[src/rtl/sent_cfg_sched.sv]
// sent_cfg_sched - configuration scheduler between the SENT parameter parser
// and the per-channel SENT transmitters.
//
// Parsed records are queued, validated one at a time and handed to their
// target channel only while that channel reports a frame boundary
// (ch_cfg_ready). Invalid records, records that wait too long and records
// that arrive at a full queue are dropped and counted.
//
// Ports:
//   clk, rst        module clock, asynchronous active-high reset
//   cfg_vld         one-cycle strobe, record present on cfg_channel/cfg_param
//   cfg_channel     target channel index
//   cfg_param       {ctick[7:0], ltick[7:0], pause_mode[1:0], pause_len[15:0],
//                    crc_mode, status_nibble[3:0], data_len[2:0], data[23:0]}
//   ch_cfg_ready    per-channel "between frames" indication
//   ch_cfg_vld      one-hot, one-cycle delivery strobe
//   ch_cfg_param    delivered record, held after the strobe
//   ovf_cnt         records lost to a full queue (saturating)
//   inv_cnt         records rejected by validation (saturating)
//   tmo_cnt         records dropped after waiting TIMEOUT cycles (saturating)
//   busy            queue non-empty or a record in flight
module sent_cfg_sched #(
    parameter int          CH_NUM     = 8,
    parameter int          FIFO_DEPTH = 4,
    parameter logic [31:0] TIMEOUT    = 32'd1000000
) (
    input  logic                clk,
    input  logic                rst,
    input  logic                cfg_vld,
    input  logic [7:0]          cfg_channel,
    input  logic [65:0]         cfg_param,
    input  logic [CH_NUM-1:0]   ch_cfg_ready,
    output logic [CH_NUM-1:0]   ch_cfg_vld,
    output logic [65:0]         ch_cfg_param,
    output logic [7:0]          ovf_cnt,
    output logic [7:0]          inv_cnt,
    output logic [7:0]          tmo_cnt,
    output logic                busy
);

    localparam int           AW      = $clog2(FIFO_DEPTH);
    localparam logic [AW:0]  DEPTH_C = (AW+1)'(FIFO_DEPTH);
    localparam logic [7:0]   CH_C    = 8'(CH_NUM);

    typedef enum logic [1:0] {IDLE, CHECK, WAIT} state_t;

    // Record queue: {channel, param}
    logic [73:0]   mem [FIFO_DEPTH];
    logic [AW-1:0] wr_ptr, rd_ptr;
    logic [AW:0]   count;
    logic          full, empty, wr_en, pop;

    state_t        state, state_n;
    logic [7:0]    hold_ch;
    logic [65:0]   hold_param;
    logic [31:0]   timer;
    logic [CH_NUM-1:0] ch_sel;
    logic          ready_sel, invalid;
    logic          latch, deliver, timer_clr, timer_inc, inv_inc, tmo_inc;

    // Fields of the held record
    logic [7:0]  ctick, ltick;
    logic [1:0]  pause_mode;
    logic [15:0] pause_len;
    logic [2:0]  data_len;

    assign ctick      = hold_param[65:58];
    assign ltick      = hold_param[57:50];
    assign pause_mode = hold_param[49:48];
    assign pause_len  = hold_param[47:32];
    assign data_len   = hold_param[26:24];

    assign full  = (count == DEPTH_C);
    assign empty = (count == '0);
    // A full queue still accepts a record when the head leaves on the same edge.
    assign wr_en = cfg_vld && (!full || pop);
    assign busy  = !empty || (state != IDLE);

    always_comb begin
        invalid = (hold_ch >= CH_C)
               || (ctick < 8'd3) || (ctick > 8'd90)
               || (ltick < 8'd4)
               || (pause_mode == 2'd3)
               || (data_len == 3'd0) || (data_len > 3'd6)
               || ((pause_mode != 2'd0) &&
                   ((pause_len < 16'd12) || (pause_len > 16'd768)));
    end

    // One-hot decode of the held channel; only meaningful once validated.
    always_comb begin
        ch_sel = '0;
        for (int unsigned i = 0; i < CH_NUM; i++) begin
            if (hold_ch == 8'(i)) ch_sel[i] = 1'b1;
        end
        ready_sel = |(ch_sel & ch_cfg_ready);
    end

    always_comb begin
        state_n   = state;
        pop       = 1'b0;
        latch     = 1'b0;
        deliver   = 1'b0;
        timer_clr = 1'b0;
        timer_inc = 1'b0;
        inv_inc   = 1'b0;
        tmo_inc   = 1'b0;
        case (state)
            IDLE: begin
                if (!empty) begin
                    latch   = 1'b1;
                    state_n = CHECK;
                end
            end
            CHECK: begin
                if (invalid) begin
                    pop     = 1'b1;
                    inv_inc = 1'b1;
                    state_n = IDLE;
                end else begin
                    timer_clr = 1'b1;
                    state_n   = WAIT;
                end
            end
            WAIT: begin
                // Ready wins over a timeout landing in the same cycle.
                if (ready_sel) begin
                    deliver = 1'b1;
                    pop     = 1'b1;
                    state_n = IDLE;
                end else if (timer == TIMEOUT - 32'd1) begin
                    pop     = 1'b1;
                    tmo_inc = 1'b1;
                    state_n = IDLE;
                end else begin
                    timer_inc = 1'b1;
                end
            end
            default: state_n = IDLE;
        endcase
    end

    always_ff @(posedge clk) begin
        if (wr_en) mem[wr_ptr] <= {cfg_channel, cfg_param};
    end

    always_ff @(posedge clk or posedge rst) begin
        if (rst) begin
            wr_ptr <= '0;
            rd_ptr <= '0;
            count  <= '0;
        end else begin
            if (wr_en) wr_ptr <= wr_ptr + 1'b1;
            if (pop)   rd_ptr <= rd_ptr + 1'b1;
            case ({wr_en, pop})
                2'b10:   count <= count + 1'b1;
                2'b01:   count <= count - 1'b1;
                default: count <= count;
            endcase
        end
    end

    always_ff @(posedge clk or posedge rst) begin
        if (rst) begin
            state        <= IDLE;
            hold_ch      <= '0;
            hold_param   <= '0;
            timer        <= '0;
            ch_cfg_vld   <= '0;
            ch_cfg_param <= '0;
            ovf_cnt      <= '0;
            inv_cnt      <= '0;
            tmo_cnt      <= '0;
        end else begin
            state <= state_n;
            if (latch) {hold_ch, hold_param} <= mem[rd_ptr];
            if (timer_clr)      timer <= '0;
            else if (timer_inc) timer <= timer + 32'd1;
            ch_cfg_vld <= deliver ? ch_sel : '0;
            if (deliver) ch_cfg_param <= hold_param;
            if (cfg_vld && !wr_en && ovf_cnt != 8'hFF) ovf_cnt <= ovf_cnt + 8'd1;
            if (inv_inc && inv_cnt != 8'hFF)           inv_cnt <= inv_cnt + 8'd1;
            if (tmo_inc && tmo_cnt != 8'hFF)           tmo_cnt <= tmo_cnt + 8'd1;
        end
    end

endmodule
[config.mk]
export PLATFORM = asap7
export DESIGN_NAME = sent_cfg_sched
export DESIGN_NICKNAME = d
export VERILOG_FILES = /design/src/rtl/sent_cfg_sched.sv
export SDC_FILE = /design/constraint.sdc
export NUM_CORES = 1
export LEC_CHECK = 0
export BUFFER_PORTS_ARGS = -buffer_cell BUFx4_ASAP7_75t_R
export CORE_AREA = 1 1 26.9 27.1
export CORNER = TC
export DETAILED_ROUTE_END_ITERATION = 8
export DIE_AREA = 0 0 27.9 28.1
export PLACE_DENSITY = 0.69
export SETUP_SLACK_MARGIN = 20.0
export SYNTH_ARGS = -nofsm -noshare
export SYNTH_HDL_FRONTEND = slang
export SYNTH_SLANG_ARGS = --single-unit
[constraint.sdc]
# times in ps, capacitances in fF
create_clock -name clk -period 790 [get_ports clk]
set_clock_uncertainty 15 [all_clocks]
set_input_delay 79 -clock clk [delete_from_list [all_inputs] [get_ports clk]]
set_output_delay 79 -clock clk [all_outputs]
set_load 2 [all_outputs]
==> results.toml, run 1 <==
[outcome]
status = "finished, final reports clean"

[sta]
slew-limit-headroom_pct = 1.32
worstMarginPinSlew_ps = 316
final-max-slew-violation-count = 0
fmax_mhz = 1820
finalHoldViolCount = 0
final-setup-viol-count = 0
finalCriticalPeriod_ps = 551
rsz0062_at_grt = "false"
min_period_over_period_pct = 69.7
final.setup.tns_ps = 0

[placement]
dpl.cell_count = 2803
hpwl_mm = 4.12
gp_congestion = 0.549
io_buffers = 183

[synth]
synth_warnings = 1
async_reset_ff_share_pct = 41.8
synth_xor_area_share_pct = 1.41
synth_comb_area_leader = "compound AO/OA/AOI/OAI gates"
synth_adder_area_share_pct = 0
synthSimpleGateAreaFrac_pct = 20.5
synth_seq_area_share_pct = 50.2
synth_compound_area_share_pct = 22.5
synthFlopType = "DFFHQNx1"
syn_inst = 2307
ys_ff_latch = 509
avgSynthCellArea_um2 = 0.144
ys_types = 34
synth.cell_area_um2 = 333

[critical_path]
crit_slowest_cell = "DFFASRHQNx1"
worst_ep_required_time_ps = 856
r2r_cells = 7
timing_worst_setup_path_type = "reg2reg"
r2r-end = "mem[0][54]"
cp.depth = 7
arrival_ps = 617
worst_path_most_repeated_cell = "AO31x2"
path_buf_inv = 1
path_cells = "AND4x1, AO31x2, OA31x2, OAI21x1, AO31x2, BUFx6f, OA21x2"
r2r_start = "hold_ch[3]"
slowest_delay_ps = 103
r2r_setup_slack_ps = 239
path_max_fanout = 72
crit_path_end_kind = "flop"
crit_family = "compound AO/OA/AOI/OAI gates"
startpoint_type = "flop"

[power]
clkPwrFrac_pct = 15.7
irDropWorstVdd_v = 0.00386
swShare_pct = 32.9
power_leakage_nw = 297
p_per_area_mw_per_mm2 = 9180
internal_power_mw = 2.31
switchingPower_mw = 1.13
p_comb_share_pct = 41.8
power_frac_seq_pct = 42.5

[cts]
cts_tree = "built"
h-tree-depth = 1
path_clk_slew_ps = 23
clock_sinks = 509
cts_inserted_buffers = 27
clk_latency_ps = 102
cts_setup_buffers = 0
clockBufferDepth = 3
root_buffer = "BUFx8"

[flow_run]
max_cap_viol_count = 0

[global_routing]
grt_pass1_vias = 19700
grt_max_degree = 144
grt_first_pass_wirelength_mm = 10.3
grtUsageTotal_pct = 9.96
grt.overflow.total = 0

[floorplanning]
rows = 96
ios = 184
start_util_pct = 49.6
fp.dieH_um = 28.1
die-area_um2 = 784
core_area_um2 = 670
die_w_um = 27.9

[final_layout]
nNetsFinal = 2751
final_cells = 2927
area_growth_pct = 12.7
final_cell_mix = "390 x NAND2x1, 374 x OA21x2, 296 x DFFHQNx1"
drive_gt1_share_pct = 39.9
layout_commonest_cell = "NAND2x1"
n_antenna_cell = 0

[drt]
drt_iter0_drc = 429
routed_wl_mm = 6.59
wl_per_cell_um = 2.25
dr.pass1.iters = 4
ant_nets = 0
vias = 21300
route.detailed.drc = 0
viasPerCell = 7.28

[worst_hold_path]
min_path_type = "in2async"
## metal layers
metal,routed length [um],part of all wire [%],track usage (%),up-vias
M7,0,0,0,-
M6,0,0,0,0
M5,133,2.0,1.47,0
M4,533,8.1,1.78,137
M3,3260,49,20.6,1017
M2,2660,40,24.8,12000
M1,-,-,-,8160
## area by class of cell
cell class / count / area [um2]
Clock buffer: 42 / 10.6
Clock inverter: 7 / 0.539
Fill cell: 3427 / 296
Inverter: 134 / 5.99
Multi-Input combinational cell: 1506 / 148
Sequential cell: 509 / 167
Tap cell: 241 / 7.03
Tie cell: 213 / 9.32
Timing Repair Buffer: 275 / 26.4
## kinds of logic after synthesis
logic type | Yosys count
compound gates | 713
buf+inv | 291
xor+xnor | 29
flops | 509
other cells | 1
simple gates | 764
## how the worst max path moves through the flow
stage               start              end  slack [ps]
2_1_floorplan         rst  ch_cfg_param[0]         111
3_3_place_gp   hold_ch[3]       mem[0][29]         264
3_5_place_dp   hold_ch[3]       mem[0][29]         257
4_1_cts        hold_ch[3]       mem[0][29]         255
5_1_grt        hold_ch[3]       mem[0][29]         237
6_report       hold_ch[3]       mem[0][54]         239
## cell usage after synthesis, types with 2 or more instances
master	count	area, um2
OR4x1	15	1.53
BUFx3	27	2.36
AO22x1	2	0.262
NAND3x1	2	0.321
XNOR2x1	2	0.350
AND3x1	25	2.19
AND4x1	24	2.45
AO21x1	140	12.2
AND2x2	153	13.4
AND5x1	6	0.700
OA31x2	2	0.437
NAND2x1	390	34.1
OR5x1	11	1.28
AOI21x1	73	8.51
NOR2x1	14	1.22
DFFASRHQNx1	213	80.7
OA211x2	89	10.4
AO32x1	2	0.233
INVx1	133	5.82
XNOR2x2	22	3.53
OR3x1	34	2.97
DFFHQNx1	296	86.3
NOR3x1	2	0.321
BUFx2	130	9.48
OA21x2	374	38.2
OR2x2	87	7.61
OAI21x1	22	2.57
AO31x2	7	1.63
XOR2x2	5	0.802
## power groups by stage
stage	sequential (mW)	combinational, mW	clock [mW]
after detailed placement	1.49	1.43	0
after global placement	1.48	1.42	0
after global routing	1.48	1.51	0.567
after CTS	1.46	1.44	0.547
final	1.46	1.44	0.541
after floorplan	1.45	1.31	0
## repair_timing
action | 4_1_cts | 5_1_grt
resized for setup | 0 | 0
hold endpoints to repair | 291 | 7
hold buffers | 73 | 2
endpoints found under the setup margin | 0 | 0
## through the flow
step           utilization, %  cell area [um2]  power [mW]  hold WS (ps)  setup WS, ps
2_1_floorplan               -              342        2.76          38.8           111
3_3_place_gp             53.4              358        2.90          40.5           264
3_5_place_dp             53.4              358        2.91          40.8           257
4_1_cts                  55.9              375        3.45         0.497           255
5_1_grt                  55.9              375        3.56          7.37           237
6_report                 55.9              375        3.44          3.02           239
## worst register-to-register path: cells and delay by family, from the launching register on
kind	cells	stage delay, ps
DFF	1	103
and+or+nand+nor	1	39
buffers and inverters	1	90
AOI/OAI and AO/OA	5	289
## flip-flops by register name, summed over array words and instances (netlist names)
name and flops:
mem 296, ch_cfg_param 66, timer 32, count 3, hold_ch 8, ovf_cnt 8, hold_param 66, tmo_cnt 8
state 2, rd_ptr 2, inv_cnt 8, ch_cfg_vld 8, wr_ptr 2
(Power assumes the default switching activity.)
==> run 2: changes to the inputs <==
clock period = 530 ps   (was 790 ps; I/O delays follow)
==> results.toml, run 2 (synthesis gave the netlist of run 1 again) <==
[drt]
m4_length_um = 506
ant_nets = 0
viasPerCell = 7.12
route.detailed.drc = 0
dr.pass1.iters = 4
wl_per_cell_um = 2.12
drt_iter0_drc = 360
routed_wl_mm = 6.49
vias = 21800
dr_wl_m3_mm = 3.19
drt-m2-wl_mm = 2.63

[placement]
io_buffers = 183
dpl.cell_count = 2818
gp_congestion = 0.566
hpwl_mm = 4.12

[sta]
final-max-slew-violation-count = 4
rsz0062_at_grt = "false"
min_period_over_period_pct = 91.8
slew-limit-headroom_pct = -0.173
finalHoldViolCount = 0
worstMarginPinSlew_ps = 321
fmax_mhz = 2060
final.setup.tns_ps = 0
final-setup-viol-count = 0
finalCriticalPeriod_ps = 486

[floorplanning]
start_util_pct = 49.6
rows = 96
ios = 184
die-area_um2 = 784
fp.dieH_um = 28.1
die_w_um = 27.9
core_area_um2 = 670

[critical_path]
path_max_fanout = 54
r2r_start = "hold_ch[3]"
setup.worst_path.start = "hold_ch[3]"
startpoint_type = "flop"
arrival_ps = 554
crit_slowest_cell = "DFFASRHQNx1"
worst_path_most_repeated_cell = "AO31x2"
worst_ep_required_time_ps = 598
timing_worst_setup_path_type = "reg2reg"
slowest_delay_ps = 103
path_cells = "AND4x1, AO31x2, OA31x2, OAI21x1, AO31x2, BUFx6f, NAND2x1, OA21x2, BUFx2"
crit_path_end_kind = "flop"

[flow_run]
max_cap_viol_count = 0

[global_routing]
use_m4_pct = 1.74
grt_max_degree = 160
m2_usage_pct = 24.3
grt_first_pass_wirelength_mm = 10.2
grtUsageTotal_pct = 9.81
grt.overflow.total = 0
use_m3_pct = 20.2
grt_busiest_layer = "M2"
grt_pass1_vias = 20100

[final_layout]
area_growth_pct = 16.2
n_antenna_cell = 0
top_regs = "mem (296), ch_cfg_param (66), hold_param (66)"
nNetsFinal = 2880
layout_commonest_cell = "NAND2x1"
largest_register_ffs = 296
largest_register = "mem"
drive_gt1_share_pct = 42.7
final_cell_mix = "390 x NAND2x1, 374 x OA21x2, 296 x DFFHQNx1"
final_cells = 3058
fillers = 3458
final_util_pct = 57.6

[cts]
cts_tree = "built"
clk_latency_ps = 103
cts_inserted_buffers = 28
cts_setup_buffers = 0
root_buffer = "BUFx8"
clockBufferDepth = 3
h-tree-depth = 1
clock_sinks = 509
path_clk_slew_ps = 21

[worst_hold_path]
holdCritStartpoint = "cfg_channel[4]"
min_path_type = "in2reg"

[power]
p_per_area_mw_per_mm2 = 13600
power_leakage_nw = 310
finalPower_mw = 5.24
irDropWorstVdd_v = 0.00553

[outcome]
status = "complete, but fails checks"
violations = "slew limit"
-- run 2: changes by cell type in the layout (fill, tap and decap cells not counted), moves of 3 or more --
cell,before,now
INVx3,5,2
INVx5,0,3
BUFx3,6,16
INVx6,0,3
BUFx2,83,194
BUFx6f,8,12
-- run 2: power breakdown --
part | total [mW] | switching, mW | internal [mW]
combinational | 2.19 | 0.964 | 1.23
sequential | 2.17 | 0.340 | 1.83
clock | 0.874 | 0.406 | 0.468
total | 5.24 | 1.71 | 3.53
-- run 2: final cells by class --
class                   count  area, um2  area share, %
tie cells                 213       9.32           2.41
multi-input cells        1506        148           38.2
inverters                 134       6.02           1.56
well taps                 241       7.03           1.82
repair buffers            403       36.3           9.41
clock buffers              42       11.5           2.97
clock inverters            10       1.41          0.366
flip-flops and latches    509        167           43.2
-- run 2: path summary, 6_finish.rpt --
kind,slack [ps],cells after the start,end
hold reg to reg,41,1,inv_cnt[7]
min in group asynchronous,14,5,ch_cfg_param[12]
setup reg to reg,44,9,mem[3][39]
setup / recovery,44,9,mem[3][39]
hold / removal,5,4,mem[2][70]
max in group asynchronous,347,6,tmo_cnt[6]
-- run 2: timing repair --
item / CTS / global route
endpoints found under the setup margin: 0 / 0
resized for setup: 0 / 0
endpoints found under the hold margin: 385 / 9
hold buffers: 186 / 2
-- run 2: per-layer routing --
metal  share of wire (%)  vias to the layer above
M4                   7.8                      139
M2                    41                    12300
M3                    49                      936
M6                     0                        0
M1                     -                     8421
M5                   2.4                        0
M7                     0                        -
-- run 2: critical path: cells and delay by family, from the launching register on --
kind            cells  cell delay, ps
compound gates      5             175
flops               1             103
simple gates        2              75
buf+inv             2              63
-- run 2: per-stage QoR --
stage               setup WS (ps)  hold WS (ps)  instance area (um2)
floorplan                     149          38.8                  342
global placement             88.1          40.1                  360
detailed placement           81.6          41.0                  360
global route                 38.1         0.432                  386
finish                       43.5          4.71                  386
CTS                          70.2        0.0327                  386
==> run 3: changes to the inputs <==
CORE_AREA = 2 2 27.9 28.1   (was 1 1 26.9 27.1)
DIE_AREA = 0 0 29.9 30.1   (was 0 0 27.9 28.1)
==> results.toml, run 3 (synthesis gave the netlist of run 1 again) <==
[sta]
final-max-slew-violation-count = 156
fmax_mhz = 2000
finalCriticalPeriod_ps = 500
fin_ws_ps = 29.6
finalHoldViolCount = 1
worstMarginPinSlew_ps = 413
min_period_over_period_pct = 94.4
rsz0062_at_grt = "false"
whs_ps = -2.17
final.setup.tns_ps = 0
slew-limit-headroom_pct = -28.9
final-setup-viol-count = 0

[critical_path]
r2r_setup_slack_ps = 30
startpoint_type = "flop"
path_max_fanout = 64
slowest_delay_ps = 86
path_buf_inv = 3
crit_slowest_cell = "DFFASRHQNx1"
path_cells = "INVx1, AND4x1, OA31x2, OAI21x1, AO31x2, BUFx24, NAND2x1, OA21x2, BUFx2"
arrival_ps = 570
crit_path_end_kind = "flop"
crit_family = "compound AO/OA/AOI/OAI gates"
worst_ep_required_time_ps = 600
timing_worst_setup_path_type = "reg2reg"

[power]
finalPower_mw = 5.34
p_per_area_mw_per_mm2 = 13700
swShare_pct = 32.1
irDropWorstVdd_v = 0.00651
clkPwrFrac_pct = 17.8
p_comb_share_pct = 41.7
power_leakage_nw = 316
power_frac_seq_pct = 40.5
switchingPower_mw = 1.72
internal_power_mw = 3.63

[final_layout]
largest_register_ffs = 296
finish.instance_area_um2 = 389
final_util_pct = 58.1
nNetsFinal = 2889
final_cells = 3067
drive_gt1_share_pct = 42.9
fillers = 3447
final_cell_mix = "390 x NAND2x1, 374 x OA21x2, 296 x DFFHQNx1"
n_antenna_cell = 0
top_regs = "mem (296), ch_cfg_param (66), hold_param (66)"
layout_commonest_cell = "NAND2x1"
area_growth_pct = 17.0
largest_register = "mem"

[outcome]
violations = "hold timing, slew limit"
status = "complete, but fails checks"

[floorplanning]
fp.dieH_um = 30.1
rows = 96
die-area_um2 = 900
start_util_pct = 49.7
ios = 184
core_area_um2 = 669
die_w_um = 29.9

[drt]
drt_iter0_drc = 431
vias = 22100
routed_wl_mm = 6.77
dr_wl_m3_mm = 3.36
dr.pass1.iters = 4
viasPerCell = 7.19
drt-m2-wl_mm = 2.73
m4_length_um = 512
route.detailed.drc = 0
wl_per_cell_um = 2.21
ant_nets = 0

[placement]
dpl.cell_count = 2822
hpwl_mm = 4.34
io_buffers = 183
place_area_um2 = 361
dpl_worst_slack_ps = 80.1
gp_congestion = 0.539

[global_routing]
grt.overflow.total = 0
grt_pass1_vias = 20400
grtUsageTotal_pct = 8.84
grt_max_degree = 160
grt_first_pass_wirelength_mm = 10.7

[cts]
h-tree-depth = 1
cts_inserted_buffers = 28
clockBufferDepth = 3
path_clk_slew_ps = 19
cts_tree = "built"
clock_sinks = 509
root_buffer = "BUFx8"
clk_latency_ps = 103
cts_resized = 0

[worst_hold_path]
min_path_type = "in2async"

[flow_run]
max_cap_viol_count = 0
-- run 3: worst paths after layout --
| kind | startpoint | to | depth (start not counted) |
|---|---|---|---|
| setup reg to reg | hold_ch[2] | mem[3][10] | 9 |
| setup / recovery | hold_ch[2] | mem[3][10] | 9 |
| max in group asynchronous | rst | hold_param[20] | 5 |
| min in group clk | cfg_param[50] | mem[2][50] | 4 |
| hold reg to reg | inv_cnt[7] | inv_cnt[7] | 1 |
| hold / removal | rst | hold_param[6] | 4 |
-- run 3: per-layer routing --
metal | global-route usage, % | share of wire (%) | vias up
M7 | 0 | 0 | -
M6 | 0 | 0 | 0
M5 | 1.44 | 2.5 | 0
M4 | 1.71 | 7.6 | 161
M3 | 18.6 | 50 | 981
M2 | 21.2 | 40 | 12500
M1 | - | - | 8439
-- run 3: area by class of cell --
class	instances	area (um2)	share of cell area [%]
Sequential cell	509	167	43.0
Multi-Input combinational cell	1506	148	38.0
Timing Repair Buffer	412	37.8	9.72
Clock buffer	44	13.3	3.42
Tie cell	213	9.32	2.40
Tap cell	241	7.03	1.81
Inverter	134	6.02	1.55
Clock inverter	8	0.656	0.169
-- run 3: repair_timing --
item | 4_1_cts | 5_1_grt
hold endpoints to repair | 386 | 9
setup buffers | 0 | 10
hold buffers | 177 | 6
setup endpoints to repair | 0 | 6
-- run 3: power by group through the flow --
stage               Sequential [mW]  Combinational, mW  Clock (mW)
global route                   2.19               2.33       0.992
floorplan                      2.16               1.95           0
global placement               2.20               2.13           0
finish                         2.17               2.23       0.951
CTS                            2.17               2.20       0.961
detailed placement             2.21               2.16           0
-- run 3: worst reg2reg max path, stage by stage, from the launching register on --
cell and delay, ps:
DFFASRHQNx1 86, INVx1 40, AND4x1 39, OA31x2 33, OAI21x1 37, AO31x2 51, BUFx24 46, NAND2x1 90
OA21x2 27, BUFx2 19
